### src/rtl/board_redraw_sequencer.sv
// board_redraw_sequencer
// Walks the board colour RAM in raster order and issues one draw command per
// cell to the downstream cell drawer, waiting for the drawer's busy window to
// open and close before moving to the next cell.
//
// Ports:
//   clock, resetn      system clock (rising edge), synchronous active-low reset
//   start              pulse, requests a full-board redraw (ignored unless idle)
//   rd_addr / rd_data  board RAM address (row*COLS+col) / colour, 1-cycle read
//   draw_x, draw_y     top-left pixel of the current cell
//   draw_colour        colour of the current cell
//   draw_go            one-cycle launch pulse to the drawer
//   draw_busy          drawer plot window
//   busy               high from accepted start until done
//   done               one-cycle pulse after the last cell
//   timeout_err        sticky, a cell's ack wait expired
module board_redraw_sequencer #(
   parameter int unsigned COLS        = 10,
   parameter int unsigned ROWS        = 12,
   parameter int unsigned CELL        = 10,
   parameter int unsigned X0          = 0,
   parameter int unsigned Y0          = 0,
   parameter int unsigned ACK_TIMEOUT = 7
) (
   input  logic       clock,
   input  logic       resetn,
   input  logic       start,
   output logic [6:0] rd_addr,
   input  logic [2:0] rd_data,
   output logic [6:0] draw_x,
   output logic [6:0] draw_y,
   output logic [2:0] draw_colour,
   output logic       draw_go,
   input  logic       draw_busy,
   output logic       busy,
   output logic       done,
   output logic       timeout_err
);

   localparam int unsigned COL_W = (COLS > 1) ? $clog2(COLS) : 1;
   localparam int unsigned ROW_W = (ROWS > 1) ? $clog2(ROWS) : 1;
   localparam int unsigned CNT_W = $clog2(ACK_TIMEOUT + 1);

   localparam logic [COL_W-1:0] COL_LAST = COL_W'(COLS - 1);
   localparam logic [ROW_W-1:0] ROW_LAST = ROW_W'(ROWS - 1);
   localparam logic [CNT_W-1:0] CNT_LAST = CNT_W'(ACK_TIMEOUT - 1);
   localparam logic [6:0]       X0_V     = 7'(X0);
   localparam logic [6:0]       Y0_V     = 7'(Y0);
   localparam logic [6:0]       CELL_V   = 7'(CELL);

   typedef enum logic [2:0] {
      IDLE,
      READ,
      LATCH,
      ISSUE,
      WAIT_ACK,
      WAIT_DONE,
      NEXT,
      DONE
   } state_t;

   state_t           state, state_next;
   logic [COL_W-1:0] col, col_next;
   logic [ROW_W-1:0] row, row_next;
   logic [CNT_W-1:0] cnt, cnt_next;
   logic [6:0]       xacc, xacc_next;
   logic [6:0]       yacc, yacc_next;
   logic [6:0]       addr_next;
   logic [6:0]       draw_x_next, draw_y_next;
   logic [2:0]       colour_next;
   logic             go_next, busy_next, done_next, terr_next;

   // State and registered outputs
   always_ff @(posedge clock) begin
      if (!resetn) begin
         state       <= IDLE;
         col         <= '0;
         row         <= '0;
         cnt         <= '0;
         xacc        <= X0_V;
         yacc        <= Y0_V;
         rd_addr     <= '0;
         draw_x      <= X0_V;
         draw_y      <= Y0_V;
         draw_colour <= '0;
         draw_go     <= 1'b0;
         busy        <= 1'b0;
         done        <= 1'b0;
         timeout_err <= 1'b0;
      end else begin
         state       <= state_next;
         col         <= col_next;
         row         <= row_next;
         cnt         <= cnt_next;
         xacc        <= xacc_next;
         yacc        <= yacc_next;
         rd_addr     <= addr_next;
         draw_x      <= draw_x_next;
         draw_y      <= draw_y_next;
         draw_colour <= colour_next;
         draw_go     <= go_next;
         busy        <= busy_next;
         done        <= done_next;
         timeout_err <= terr_next;
      end
   end

   // Next state and next register values; outputs are decided one cycle
   // early so draw_go/done are high exactly in ISSUE/DONE.
   always_comb begin
      state_next  = state;
      col_next    = col;
      row_next    = row;
      cnt_next    = cnt;
      xacc_next   = xacc;
      yacc_next   = yacc;
      addr_next   = rd_addr;
      draw_x_next = draw_x;
      draw_y_next = draw_y;
      colour_next = draw_colour;
      go_next     = 1'b0;
      busy_next   = busy;
      done_next   = 1'b0;
      terr_next   = timeout_err;

      case (state)
         IDLE: begin
            if (start) begin
               state_next = READ;
               col_next   = '0;
               row_next   = '0;
               addr_next  = '0;
               xacc_next  = X0_V;
               yacc_next  = Y0_V;
               busy_next  = 1'b1;
            end
         end
         READ: state_next = LATCH;
         LATCH: begin
            colour_next = rd_data;
            draw_x_next = xacc;
            draw_y_next = yacc;
            go_next     = 1'b1;
            state_next  = ISSUE;
         end
         ISSUE: begin
            cnt_next   = '0;
            state_next = WAIT_ACK;
         end
         WAIT_ACK: begin
            // A drawer already busy here is taken as the ack.
            if (draw_busy) begin
               state_next = WAIT_DONE;
            end else begin
               cnt_next = cnt + CNT_W'(1);
               if (cnt == CNT_LAST) begin
                  terr_next  = 1'b1;
                  state_next = NEXT;
               end
            end
         end
         WAIT_DONE: begin
            if (!draw_busy) state_next = NEXT;
         end
         NEXT: begin
            addr_next = rd_addr + 7'd1;
            if (col == COL_LAST) begin
               col_next  = '0;
               xacc_next = X0_V;
               yacc_next = yacc + CELL_V;
               row_next  = row + ROW_W'(1);
            end else begin
               col_next  = col + COL_W'(1);
               xacc_next = xacc + CELL_V;
            end
            if (col == COL_LAST && row == ROW_LAST) begin
               state_next = DONE;
               done_next  = 1'b1;
               busy_next  = 1'b0;
            end else begin
               state_next = READ;
            end
         end
         DONE: state_next = IDLE;
         default: state_next = IDLE;
      endcase
   end

endmodule

### config.mk
export PLATFORM = ihp-sg13g2
export DESIGN_NAME = board_redraw_sequencer
export DESIGN_NICKNAME = d
export VERILOG_FILES = /design/src/rtl/board_redraw_sequencer.sv
export SDC_FILE = /design/constraint.sdc
export NUM_CORES = 1
export LEC_CHECK = 0
export ABC_AREA = 1
export BUFFER_PORTS_ARGS = -buffer_cell sg13g2_buf_2
export CAP_MARGIN = 0
export CORE_MARGIN = 20
export CORE_UTILIZATION = 30
export CTS_BUF_LIST = sg13g2_buf_4
export DETAILED_ROUTE_END_ITERATION = 12
export GPL_TIMING_DRIVEN = 0
export PLACE_DENSITY = 0.45
export SYNTH_ARGS = -nofsm -noshare
export SYNTH_HDL_FRONTEND = slang
export SYNTH_SLANG_ARGS = --single-unit
### constraint.sdc
create_clock -name clock -period 2.2 [get_ports clock]
set_clock_uncertainty 0.05 [all_clocks]
set_input_delay 0.11 -clock clock [delete_from_list [all_inputs] [get_ports clock]]
set_output_delay 0.11 -clock clock [all_outputs]
set_load 0.01 [all_outputs]
### ihp-sg13g2_excerpts/config.mk
# From ihp-sg13g2/config.mk (excerpt)
# A value set with ?= is a default, which the design's own settings replace.
export DONT_USE_CELLS += \
sg13g2_lgcp_1 \
sg13g2_sighold \
sg13g2_slgcp_1 \
sg13g2_dfrbp_2
export IO_PLACER_V ?= Metal2
export IO_PLACER_H ?= Metal3
export MIN_ROUTING_LAYER    ?= Metal2
export MAX_ROUTING_LAYER    ?= Metal5
### ihp-sg13g2_excerpts/tech.lef
# From ihp-sg13g2/lef/sg13g2_tech.lef (excerpt)
LAYER Metal2
  TYPE ROUTING ;
  DIRECTION VERTICAL ;
  PITCH 0.48 ;
  WIDTH 0.20 ;
END Metal2
LAYER Metal3
  TYPE ROUTING ;
  DIRECTION HORIZONTAL ;
  PITCH 0.42 ;
  WIDTH 0.20 ;
END Metal3
LAYER Metal4
  TYPE ROUTING ;
  DIRECTION VERTICAL ;
  PITCH 0.48 ;
  WIDTH 0.20 ;
END Metal4
LAYER Metal5
  TYPE ROUTING ;
  DIRECTION HORIZONTAL ;
  PITCH 0.42 ;
  WIDTH 0.20 ;
END Metal5
# From ihp-sg13g2/lef/sg13g2_stdcell.lef (excerpt)
SITE CoreSite
  CLASS CORE ;
  SIZE 0.48 BY 3.78 ;
END CoreSite
### ihp-sg13g2_excerpts/setRC.tcl
# From ihp-sg13g2/setRC.tcl (excerpt)
# kohm/um and pF/um, for estimates until the routed wires are extracted.
set_layer_rc -layer Metal2 -resistance 2.53519E-03 -capacitance 1.69121E-04
set_layer_rc -layer Metal3 -resistance 1.54329E-03 -capacitance 1.82832E-04
set_layer_rc -layer Metal4 -resistance 6.31424E-04 -capacitance 1.66454E-04
set_layer_rc -layer Metal5 -resistance 6.84051E-04 -capacitance 8.57431E-05
set_wire_rc -signal -resistance 2.07259E-03 -capacitance 1.73072E-04
set_wire_rc -clock -resistance 2.48603E-03 -capacitance 1.44812E-04
### ihp-sg13g2_excerpts/cells.lib
/* An excerpt, not the whole library; the values are those that the flow read. Cells: for some kinds
   of gate, the type with the most total area after synthesis (run 1). It also covers part of the
   worst setup path after layout (run 1). Delay tables are given for some arcs of that path. Where
   several tables fit an arc's edges, the slowest sets its delay; tables that set no delay on this
   path are left out. Everything else is left out. */
/* ihp-sg13g2/lib/sg13g2_stdcell_typ_1p20V_25C.lib */
library (sg13g2_stdcell_typ_1p20V_25C) {
  delay_model : table_lookup;
  capacitive_load_unit (1,pf);
  leakage_power_unit : "1pW";
  time_unit : "1ns";
  voltage_unit : "1V";
  input_threshold_pct_fall : 50;
  input_threshold_pct_rise : 50;
  nom_temperature : 25;
  nom_voltage : 1.2;
  output_threshold_pct_fall : 50;
  output_threshold_pct_rise : 50;
  slew_lower_threshold_pct_fall : 20;
  slew_lower_threshold_pct_rise : 20;
  slew_upper_threshold_pct_fall : 80;
  slew_upper_threshold_pct_rise : 80;
  operating_conditions (sg13g2_stdcell_typ_1p20V_25C) {
    process : 1;
    temperature : 25;
    voltage : 1.2;
  }
  lu_table_template (TIMING_DELAY_7x7ds1) {
    variable_1 : input_net_transition;
    variable_2 : total_output_net_capacitance;
  }
  cell (sg13g2_a21oi_1) {
    area : 9.072;
    cell_leakage_power : 114.477;
    pin (Y) {
      direction : "output";
      function : "!((A1*A2)+B1)";
    }
    pin (A1) {
      direction : "input";
      capacitance : 0.00301392;
    }
    pin (A2) {
      direction : "input";
      capacitance : 0.00304949;
    }
    pin (B1) {
      direction : "input";
      capacitance : 0.00287829;
    }
  }
  cell (sg13g2_buf_1) {
    area : 7.2576;
    pin (X) {
      direction : "output";
      function : "A";
      timing () {
        related_pin : "A";
        timing_sense : positive_unate;
        timing_type : combinational;
        cell_rise (TIMING_DELAY_7x7ds1) {
          index_1 ("0.0186, 0.0966, 0.174, 0.3294, 0.6408, 1.263, 2.5074");
          index_2 ("0.001, 0.0234, 0.039, 0.0648, 0.108, 0.18, 0.3");
          values ( \
            "0.0497009, 0.115315, 0.158891, 0.230819, 0.350969, 0.551218, 0.884669", \
            "0.0829743, 0.149228, 0.192875, 0.26469, 0.385024, 0.585176, 0.91895", \
            "0.103788, 0.170779, 0.214343, 0.286279, 0.406452, 0.606907, 0.940268", \
            "0.132908, 0.202704, 0.246186, 0.317797, 0.437829, 0.63809, 0.971759", \
            "0.172056, 0.249008, 0.292117, 0.363637, 0.483223, 0.683356, 1.01661", \
            "0.224761, 0.315172, 0.358203, 0.429152, 0.5489, 0.747993, 1.08054", \
            "0.295565, 0.406667, 0.45348, 0.525325, 0.64542, 0.845755, 1.1786" \
          );
        }
      }
    }
    pin (A) {
      direction : "input";
      capacitance : 0.00226339;
    }
  }
  cell (sg13g2_dfrbpq_1) {
    area : 48.9888;
    cell_leakage_power : 510.516;
    pin (Q) {
      direction : "output";
      function : "IQ";
    }
    pin (CLK) {
      direction : "input";
      capacitance : 0.00276968;
    }
    pin (D) {
      direction : "input";
      capacitance : 0.00141962;
    }
    pin (RESET_B) {
      direction : "input";
      capacitance : 0.00508666;
    }
    ff (IQ,IQN) {
      clear : "RESET_B'";
      clocked_on : "CLK";
      next_state : "D";
    }
  }
  cell (sg13g2_nand2_1) {
    area : 7.2576;
    cell_leakage_power : 81.2456;
    pin (Y) {
      direction : "output";
      function : "!(A*B)";
    }
    pin (A) {
      direction : "input";
      capacitance : 0.00288593;
    }
    pin (B) {
      direction : "input";
      capacitance : 0.00297812;
    }
  }
  cell (sg13g2_nor2_1) {
    area : 7.2576;
    pin (Y) {
      direction : "output";
      function : "!(A+B)";
      timing () {
        related_pin : "B";
        timing_sense : negative_unate;
        timing_type : combinational;
        cell_rise (TIMING_DELAY_7x7ds1) {
          index_1 ("0.0186, 0.0966, 0.174, 0.3294, 0.6408, 1.263, 2.5074");
          index_2 ("0.001, 0.0234, 0.039, 0.0648, 0.108, 0.18, 0.3");
          values ( \
            "0.0354437, 0.167884, 0.257977, 0.406183, 0.654438, 1.06774, 1.75696", \
            "0.0583183, 0.203188, 0.293381, 0.442158, 0.690831, 1.10461, 1.79402", \
            "0.0706742, 0.236449, 0.327929, 0.476635, 0.725244, 1.14, 1.82824", \
            "0.0875366, 0.294866, 0.395804, 0.54924, 0.798443, 1.21217, 1.90141", \
            "0.110238, 0.382659, 0.507416, 0.682432, 0.944948, 1.36212, 2.05097", \
            "0.139966, 0.503209, 0.664244, 0.885028, 1.19355, 1.64636, 2.34522", \
            "0.178398, 0.659607, 0.878351, 1.16965, 1.5666, 2.11326, 2.89652" \
          );
        }
      }
    }
    pin (A) {
      direction : "input";
      capacitance : 0.00304068;
    }
    pin (B) {
      direction : "input";
      capacitance : 0.00291906;
    }
  }
  cell (sg13g2_o21ai_1) {
    area : 9.072;
    cell_leakage_power : 126.64;
    pin (Y) {
      direction : "output";
      function : "!((A1+A2)*B1)";
    }
    pin (A1) {
      direction : "input";
      capacitance : 0.00337155;
    }
    pin (A2) {
      direction : "input";
      capacitance : 0.0033406;
    }
    pin (B1) {
      direction : "input";
      capacitance : 0.00320963;
    }
  }
  cell (sg13g2_xnor2_1) {
    area : 14.5152;
    pin (Y) {
      direction : "output";
      function : "!(A^B)";
      timing () {
        related_pin : "B";
        timing_sense : positive_unate;
        timing_type : combinational;
        when : "A";
        cell_fall (TIMING_DELAY_7x7ds1) {
          index_1 ("0.0186, 0.0966, 0.174, 0.3294, 0.6408, 1.263, 2.5074");
          index_2 ("0.001, 0.0234, 0.039, 0.0648, 0.108, 0.18, 0.3");
          values ( \
            "0.0719399, 0.16319, 0.226812, 0.332832, 0.510714, 0.807499, 1.30246", \
            "0.103958, 0.197621, 0.261463, 0.36738, 0.544958, 0.841922, 1.3369", \
            "0.124748, 0.219568, 0.283388, 0.389361, 0.566959, 0.863857, 1.35867", \
            "0.154555, 0.252014, 0.315671, 0.421833, 0.598694, 0.895938, 1.39053", \
            "0.19492, 0.296388, 0.360298, 0.466335, 0.643191, 0.939194, 1.43381", \
            "0.244924, 0.354675, 0.419307, 0.524735, 0.701758, 0.997893, 1.49123", \
            "0.304219, 0.432399, 0.497355, 0.60497, 0.782212, 1.07803, 1.5721" \
          );
        }
      }
    }
    pin (A) {
      direction : "input";
      capacitance : 0.00562179;
    }
    pin (B) {
      direction : "input";
      capacitance : 0.00508831;
    }
  }
}
# [Cells and area after synthesis (run 1), for the excerpt's cell types]
[synth_cells_by_type] lib_cell="dfrbpq_1" count=52 area_um2=2547.4
[synth_cells_by_type] lib_cell="nand2_1" count=48 area_um2=348.4
[synth_cells_by_type] lib_cell="a21oi_1" count=38 area_um2=344.7
[synth_cells_by_type] lib_cell="o21ai_1" count=31 area_um2=281.2
[synth_cells_by_type] lib_cell="nor2_1" count=31 area_um2=225.0
[synth_cells_by_type] lib_cell="xnor2_1" count=5 area_um2=72.6
[synth_cells_by_type] lib_cell="buf_1" count=9 area_um2=65.3
[synth_cells_by_type] lib_cell="other types (18)" count=95 area_um2=787.3
[synth_cells_by_type] lib_cell="all cells" count=309 area_um2=4672.0

# [Cell delays on the worst setup path of the routed design (run 1)]
# With extracted wires. A load is pins plus wire; the timer also models wire resistance, so a delay can differ from the table's value at that load.
[layout_path_start] kind="reg-to-reg" launch_clock_arrival_ns=0.2340
[layout_path_arcs] lib_cell="dfrbpq_1" arc="CLK->Q" edges="rise->fall" wire_delay_in_ns=0.0000 input_transition_ns=0.0507 fanout=6 load_cap_pF=0.0304 arc_delay_ns=0.2398
[layout_path_arcs] lib_cell="nor2_2" arc="A->Y" edges="fall->rise" wire_delay_in_ns=0.0005 input_transition_ns=0.0986 fanout=3 load_cap_pF=0.0119 arc_delay_ns=0.0994
[layout_path_arcs] lib_cell="nand3_1" arc="A->Y" edges="rise->fall" wire_delay_in_ns=0.0000 input_transition_ns=0.0722 fanout=6 load_cap_pF=0.0355 arc_delay_ns=0.2773
[layout_path_arcs] lib_cell="nand2_2" arc="A->Y" edges="fall->rise" wire_delay_in_ns=0.0012 input_transition_ns=0.3056 fanout=5 load_cap_pF=0.0317 arc_delay_ns=0.1574
[layout_path_arcs] lib_cell="buf_8" arc="A->X" edges="rise->rise" wire_delay_in_ns=0.0005 input_transition_ns=0.1333 fanout=3 load_cap_pF=0.0198 arc_delay_ns=0.1129
[layout_path_arcs] lib_cell="buf_1" arc="A->X" edges="rise->rise" wire_delay_in_ns=0.0001 input_transition_ns=0.0285 fanout=8 load_cap_pF=0.0435 arc_delay_ns=0.1753
[layout_path_arcs] lib_cell="nand2_2" arc="A->Y" edges="rise->fall" wire_delay_in_ns=0.0003 input_transition_ns=0.1823 fanout=1 load_cap_pF=0.0064 arc_delay_ns=0.0789
[layout_path_arcs] lib_cell="xnor2_1" arc="B->Y" edges="fall->fall" wire_delay_in_ns=0.0000 input_transition_ns=0.0572 fanout=1 load_cap_pF=0.0034 arc_delay_ns=0.0977
[layout_path_arcs] lib_cell="nor2_1" arc="B->Y" edges="fall->rise" wire_delay_in_ns=0.0000 input_transition_ns=0.0424 fanout=1 load_cap_pF=0.0029 arc_delay_ns=0.0538
[layout_capture] arrival_ns=1.5294 required_time_ns=2.2625 slack_ns=0.7331

==> impl_metrics.json, run 1 <==
{
  "cp.required_ns": 2.26,
  "r2r_cells": 8,
  "critPathArrivalTime_ns": 1.53,
  "ant_nets": 0,
  "grt_remaining_overflow": 0,
  "yosys-top-cells-count": "dfrbpq_1, nand2_1, inv_1, a21oi_1",
  "ys.flop_type": "dfrbpq_1",
  "dieArea_um2": 27200,
  "n_tap_cell": 0,
  "io_pins": 35,
  "cts_tree": "done",
  "pre_cts_slack_ns": 0.740,
  "critical_path.max_fanout": 8,
  "core_um2": 15000,
  "cp-end-kind": "register",
  "yosysMostFrequentCell": "dfrbpq_1",
  "cts_resized": 0,
  "vias_per_cell": 5.18,
  "drt_pass1_iterations": 4,
  "worstSetupPathType": "reg2reg",
  "slew_headroom_pct": 87.8,
  "start_util_pct": 31.1,
  "worst_hold_slack_ns": 0.0246,
  "drive_gt1_share_pct": 12.3,
  "ir_drop_mv": 5.10,
  "antennaDiodeCount": 0,
  "routed_wl_um": 8660,
  "ctsHoldBuffers": 0,
  "cts_buffer_depth": 2,
  "hold_violations": 0,
  "syn2layout_area_growth_pct": 19.0,
  "nets": 420,
  "syn_area_um2": 4670,
  "postCtsSetupBuffers": 0,
  "yosysSeqAreaShare_pct": 54.5,
  "fin_ws_ns": 0.733,
  "drv_fanout": 0,
  "tightest_slew_ns": 0.306,
  "synthCells": 309,
  "clock_sinks": 52,
  "rsz0062_at_grt": "no",
  "p_total_mw": 1.86,
  "min_path_type": "in2reg",
  "grt_pass1_wl_um": 13600,
  "numCtsBuffers": 9,
  "max_freq_mhz": 682,
  "rrSetupSlack_ns": 0.73,
  "netlist_top_cells_area": "dfrbpq_1, nand2_1, a21oi_1",
  "worstSkewPairLatency_ns": 0.24,
  "p_leak_nw": 600,
  "cts.clk_slew.worst_paths_ns": 0.05,
  "period_needed_ns": 1.47,
  "fin_tns_setup_ns": 0,
  "avgSynthCellArea_um2": 15.1,
  "die_h_um": 165,
  "synth.top_cell.area_share_pct": 54.5,
  "rows": 32,
  "synth_top_area_cell": "dfrbpq_1",
  "setup_viol": 0,
  "num_vias": 2150,
  "drv_slew": 0,
  "cap_violations": 0,
  "wl_metal2_um": 4310,
  "antenna_found_initial": 0,
  "hold_depth": 3,
  "wl_metal3_um": 4250,
  "clockRootBuffer": "buf_4",
  "place.detailed.hpwl_um": 6760,
  "grt_pass1_vias": 2198,
  "power_density_nw_per_um2": 334,
  "cts_htree_levels": 3,
  "wl_per_cell_um": 20.9,
  "die_x_um": 165,
  "critPathLaunchType": "register",
  "grt_util_all_layers_pct": 4.54,
  "regArea_um2": 2550,
  "status": "complete, no violations",
  "finalCritPeriodShare_pct": 66.7,
  "dr_wl_metal4_um": 92,
  "yosysWarnings": 1,
  "port_buffers": 32,
  "multi_input_area_um2": 1790,
  "grt_start_max_net_pins": 9,
  "ys_types": 25,
  "yosys_register_bits": 52,
  "first_iter_violations": 52,
  "drcViolationCount": 0,
  "place.gp.congestion": 0.473,
  "fillers": 1016
}
critical path, stage by stage (launching register included):
cell and delay [ns]:
dfrbpq_1 0.24, nor2_2 0.10, nand3_1 0.28, nand2_2 0.16
buf_8 0.11, buf_1 0.18, nand2_2 0.08, xnor2_1 0.10
nor2_1 0.05
worst paths after layout:
check,start,endpoint
setup / recovery,state[0],col[3]
hold / removal,rd_data[0],draw_colour[0]
setup reg to reg,state[0],col[3]
hold reg to reg,draw_x[5],draw_x[5]
metal layers:
| metal | GRT usage [%] | share of wire (%) |
|---|---|---|
| Metal2 | 10.3 | 50 |
| Metal4 | 0 | 1.1 |
| Metal3 | 8.05 | 49 |
| Metal5 | 0 | 0 |
layout by cell type, fill, tap and decap left out, types with 10 or more instances in the layout:
master / netlist / final
tiehi: 1 / 52
inv_1: 39 / 43
nor2_1: 31 / 31
buf_2: 0 / 32
a21oi_1: 38 / 38
dfrbpq_1: 52 / 52
buf_1: 9 / 18
o21ai_1: 31 / 31
buf_4: 1 / 10
nand2_1: 48 / 48
nand3_1: 19 / 19
registers in the layout, indices dropped and copies added (netlist names):
| register | flops |
|---|---|
| rd_addr | 7 |
| draw_x | 6 |
| draw_y | 6 |
| xacc | 6 |
| yacc | 6 |
| col | 4 |
| row | 4 |
| cnt | 3 |
| draw_colour | 3 |
| state | 3 |
| busy | 1 |
| done | 1 |
| draw_go | 1 |
| timeout_err | 1 |
area by class of cell:
type | count | share of cell area [%]
Buffer | 11 | 1.86
Inverter | 39 | 3.82
Tie cell | 54 | 7.05
Clock buffer | 9 | 2.35
Sequential cell | 52 | 45.8
Multi-Input combinational cell | 205 | 32.3
Timing Repair Buffer | 41 | 6.40
Clock inverter | 4 | 0.392
kinds of logic after synthesis:
kind of cell,share of synthesized area (%)
other,0.311
DFF,54.5
AOI/OAI and AO/OA,14.1
buffers and inverters,6.76
and+or+nand+nor,21.8
xor gates and xnor gates,2.49
power breakdown:
group | switching [mW] | internal, mW
Sequential | 0.0134 | 1.32
Clock | 0.214 | 0.157
Combinational | 0.101 | 0.0527
Total | 0.328 | 1.53
metrics by stage:
stage | utilization (%) | cell area [um^2] | cells
2_1_floorplan | - | 5050 | 361
3_3_place_gp | 35.5 | 5340 | 393
3_5_place_dp | 35.9 | 5410 | 402
4_1_cts | 37.0 | 5560 | 415
5_1_grt | 37.0 | 5560 | 415
6_report | 37.0 | 5560 | 415
Note: power is estimated with default switching activity, not from simulation.
==> inputs of run 2 (changes only) <==
Settings changed: ABC_AREA 1 to 0.
Clock period 2.2 ns to 1.4 ns, I/O delays scaled along.
==> impl_metrics.json, run 2 <==
{
  "final_common_cell": "tiehi",
  "syn2layout_area_growth_pct": 22.5,
  "status": "complete, no violations",
  "drt_pass1_iterations": 4,
  "place.gp.congestion": 0.478,
  "min_path_type": "in2reg",
  "yosys-top-cells-count": "dfrbpq_1, o21ai_1, a21oi_1, nand2_1, nor2_1",
  "slew_headroom_pct": 89.1,
  "synth_simple_gate_area_share_pct": 20.9,
  "cts_buffer_depth": 2,
  "synth_comb_area_leader": "simple AND/OR/NAND/NOR gates",
  "p_leak_nw": 635,
  "die_h_um": 168,
  "drv_fanout": 0,
  "vias_per_cell": 5.47,
  "ir_drop_mv": 7.70,
  "grt_remaining_overflow": 0,
  "drive_gt1_share_pct": 15.8,
  "setup_viol": 0,
  "grt_start_max_net_pins": 9,
  "worstSetupPathType": "reg2reg",
  "synth_xor_area_share_pct": 1.18,
  "drcViolationCount": 0,
  "numCtsBuffers": 9,
  "synthCells": 308,
  "ant_nets": 0,
  "yosysSeqAreaShare_pct": 51.9,
  "final_cell_mix": "tiehi, dfrbpq_1, buf_2, o21ai_1, a21oi_1",
  "start_util_pct": 30.8,
  "yosysMostFrequentCell": "dfrbpq_1",
  "synth_compound_area_share_pct": 16.4,
  "cp-end-kind": "register",
  "finalCritPeriodShare_pct": 95.2,
  "routed_wl_um": 10000,
  "cap_violations": 0,
  "nets": 436,
  "largest_reg_flops": 7,
  "power_density_nw_per_um2": 474,
  "dieArea_um2": 28200,
  "netlist_top_cells_area": "dfrbpq_1, o21ai_1, a21oi_1",
  "die_x_um": 168,
  "cp.required_ns": 1.47,
  "grt_pass1_vias": 2418,
  "final_util_pct": 37.8,
  "ys_types": 36,
  "regMostFlops": "rd_addr",
  "fin_tns_setup_ns": 0,
  "hold_depth": 3,
  "clockRootBuffer": "buf_4",
  "io_pins": 35,
  "place.detailed.hpwl_um": 7550,
  "first_iter_violations": 51,
  "num_vias": 2356,
  "cts_htree_levels": 3,
  "core_um2": 15900,
  "critPathLaunchType": "register",
  "n_tap_cell": 0,
  "max_freq_mhz": 751,
  "fillers": 1051,
  "yosysWarnings": 1,
  "hold_violations": 0,
  "cts.clk_slew.worst_paths_ns": 0.05,
  "grt_util_all_layers_pct": 4.99,
  "avgSynthCellArea_um2": 15.9,
  "synthMuxAreaShare_pct": 2.96,
  "antennaDiodeCount": 0,
  "r2r_cells": 8,
  "ys.flop_type": "dfrbpq_1",
  "drv_slew": 0,
  "multi_input_area_um2": 2040,
  "rows": 33,
  "synth.top_cell.area_share_pct": 51.9,
  "critPathArrivalTime_ns": 1.41,
  "period_needed_ns": 1.33,
  "grt_pass1_wl_um": 15600,
  "yosys_register_bits": 52,
  "antenna_found_initial": 0,
  "port_buffers": 31,
  "clock_sinks": 52,
  "critical_path.max_fanout": 8,
  "worstSkewPairLatency_ns": 0.24,
  "synth_top_area_cell": "dfrbpq_1",
  "tightest_slew_ns": 0.275,
  "wl_per_cell_um": 23.3,
  "syn_area_um2": 4910,
  "regArea_um2": 2550,
  "rsz0062_at_grt": "no",
  "cts_tree": "done"
}
## run 2: changes by cell type in the layout (fill, tap and decap cells not counted), sizes merged, moves of 5 or more
cell and change:
buf +24, inv -22, mux2 +8, nand2 -19, nand3 -9, nor2 -5, nor3 +6, o21ai +9
## run 2: final timing paths
check	slack, ns	endpoint	startpoint
worst max-delay path	0.07	row[3]	state[2]
worst min register to register	0.24	rd_addr[3]	rd_addr[3]
worst min-delay path	0.05	rd_addr[6]	resetn
worst max register to register	0.07	row[3]	state[2]
## run 2: worst max-delay path, cell delays in order (launching register included)
cell and delay (ns):
dfrbpq_2 0.20, buf_8 0.07, buf_4 0.10, and2_1 0.12
a22oi_1 0.07, buf_2 0.11, buf_1 0.09, nor4_1 0.20
mux2_1 0.21
## run 2: kinds of logic after synthesis
group	Yosys count
xor+xnor	4
simple gates	118
buf+inv	39
compound gates	85
other cells	2
mux	8
flops	52
## run 2: layout make-up
cell class	count	share of cell area [%]
Timing Repair Buffer	58	9.26
Tie cell	54	6.52
Sequential cell	52	42.4
Clock buffer	9	2.17
Multi-Input combinational cell	215	34.0
Buffer	22	3.74
Inverter	17	1.54
Clock inverter	4	0.362
## run 2: timing repair
| action | CTS | global route |
|---|---|---|
| pin swaps | 1 | 2 |
| setup endpoints to repair | 22 | 15 |
| setup buffers | 2 | 6 |
| gates resized for setup | 8 | 8 |
| hold endpoints to repair | 4 | 0 |
| hold buffers | 4 | 0 |
## run 2: power by group
part / switching [mW] / total, mW / internal, mW
clock network: 0.349 / 0.596 / 0.246
logic: 0.148 / 0.229 / 0.0810
registers: 0.00697 / 2.03 / 2.02
total: 0.504 / 2.85 / 2.35
## run 2: routing by layer
layer / vias up / wire length (um) / track usage [%]
Metal1: 1279 / - / -
Metal2: 1056 / 4920 / 11.7
Metal3: 21 / 4910 / 8.50
Metal4: 0 / 200 / 0.162
Metal5: - / 0 / 0
## run 2: through the flow
step / total power [mW] / setup slack (ns) / instances / hold slack (ns) / instance area, um^2
6_report: 2.85 / 0.0676 / 431 / 0.0473 / 6010
3_5_place_dp: 2.26 / -0.160 / 406 / 0.196 / 5680
3_3_place_gp: 2.25 / 0.0839 / 391 / 0.193 / 5570
2_1_floorplan: 2.19 / 0.316 / 360 / 0.124 / 5290
4_1_cts: 2.88 / 0.0245 / 425 / 0.0303 / 5930
5_1_grt: 2.96 / 0.00224 / 431 / 0.0276 / 6010
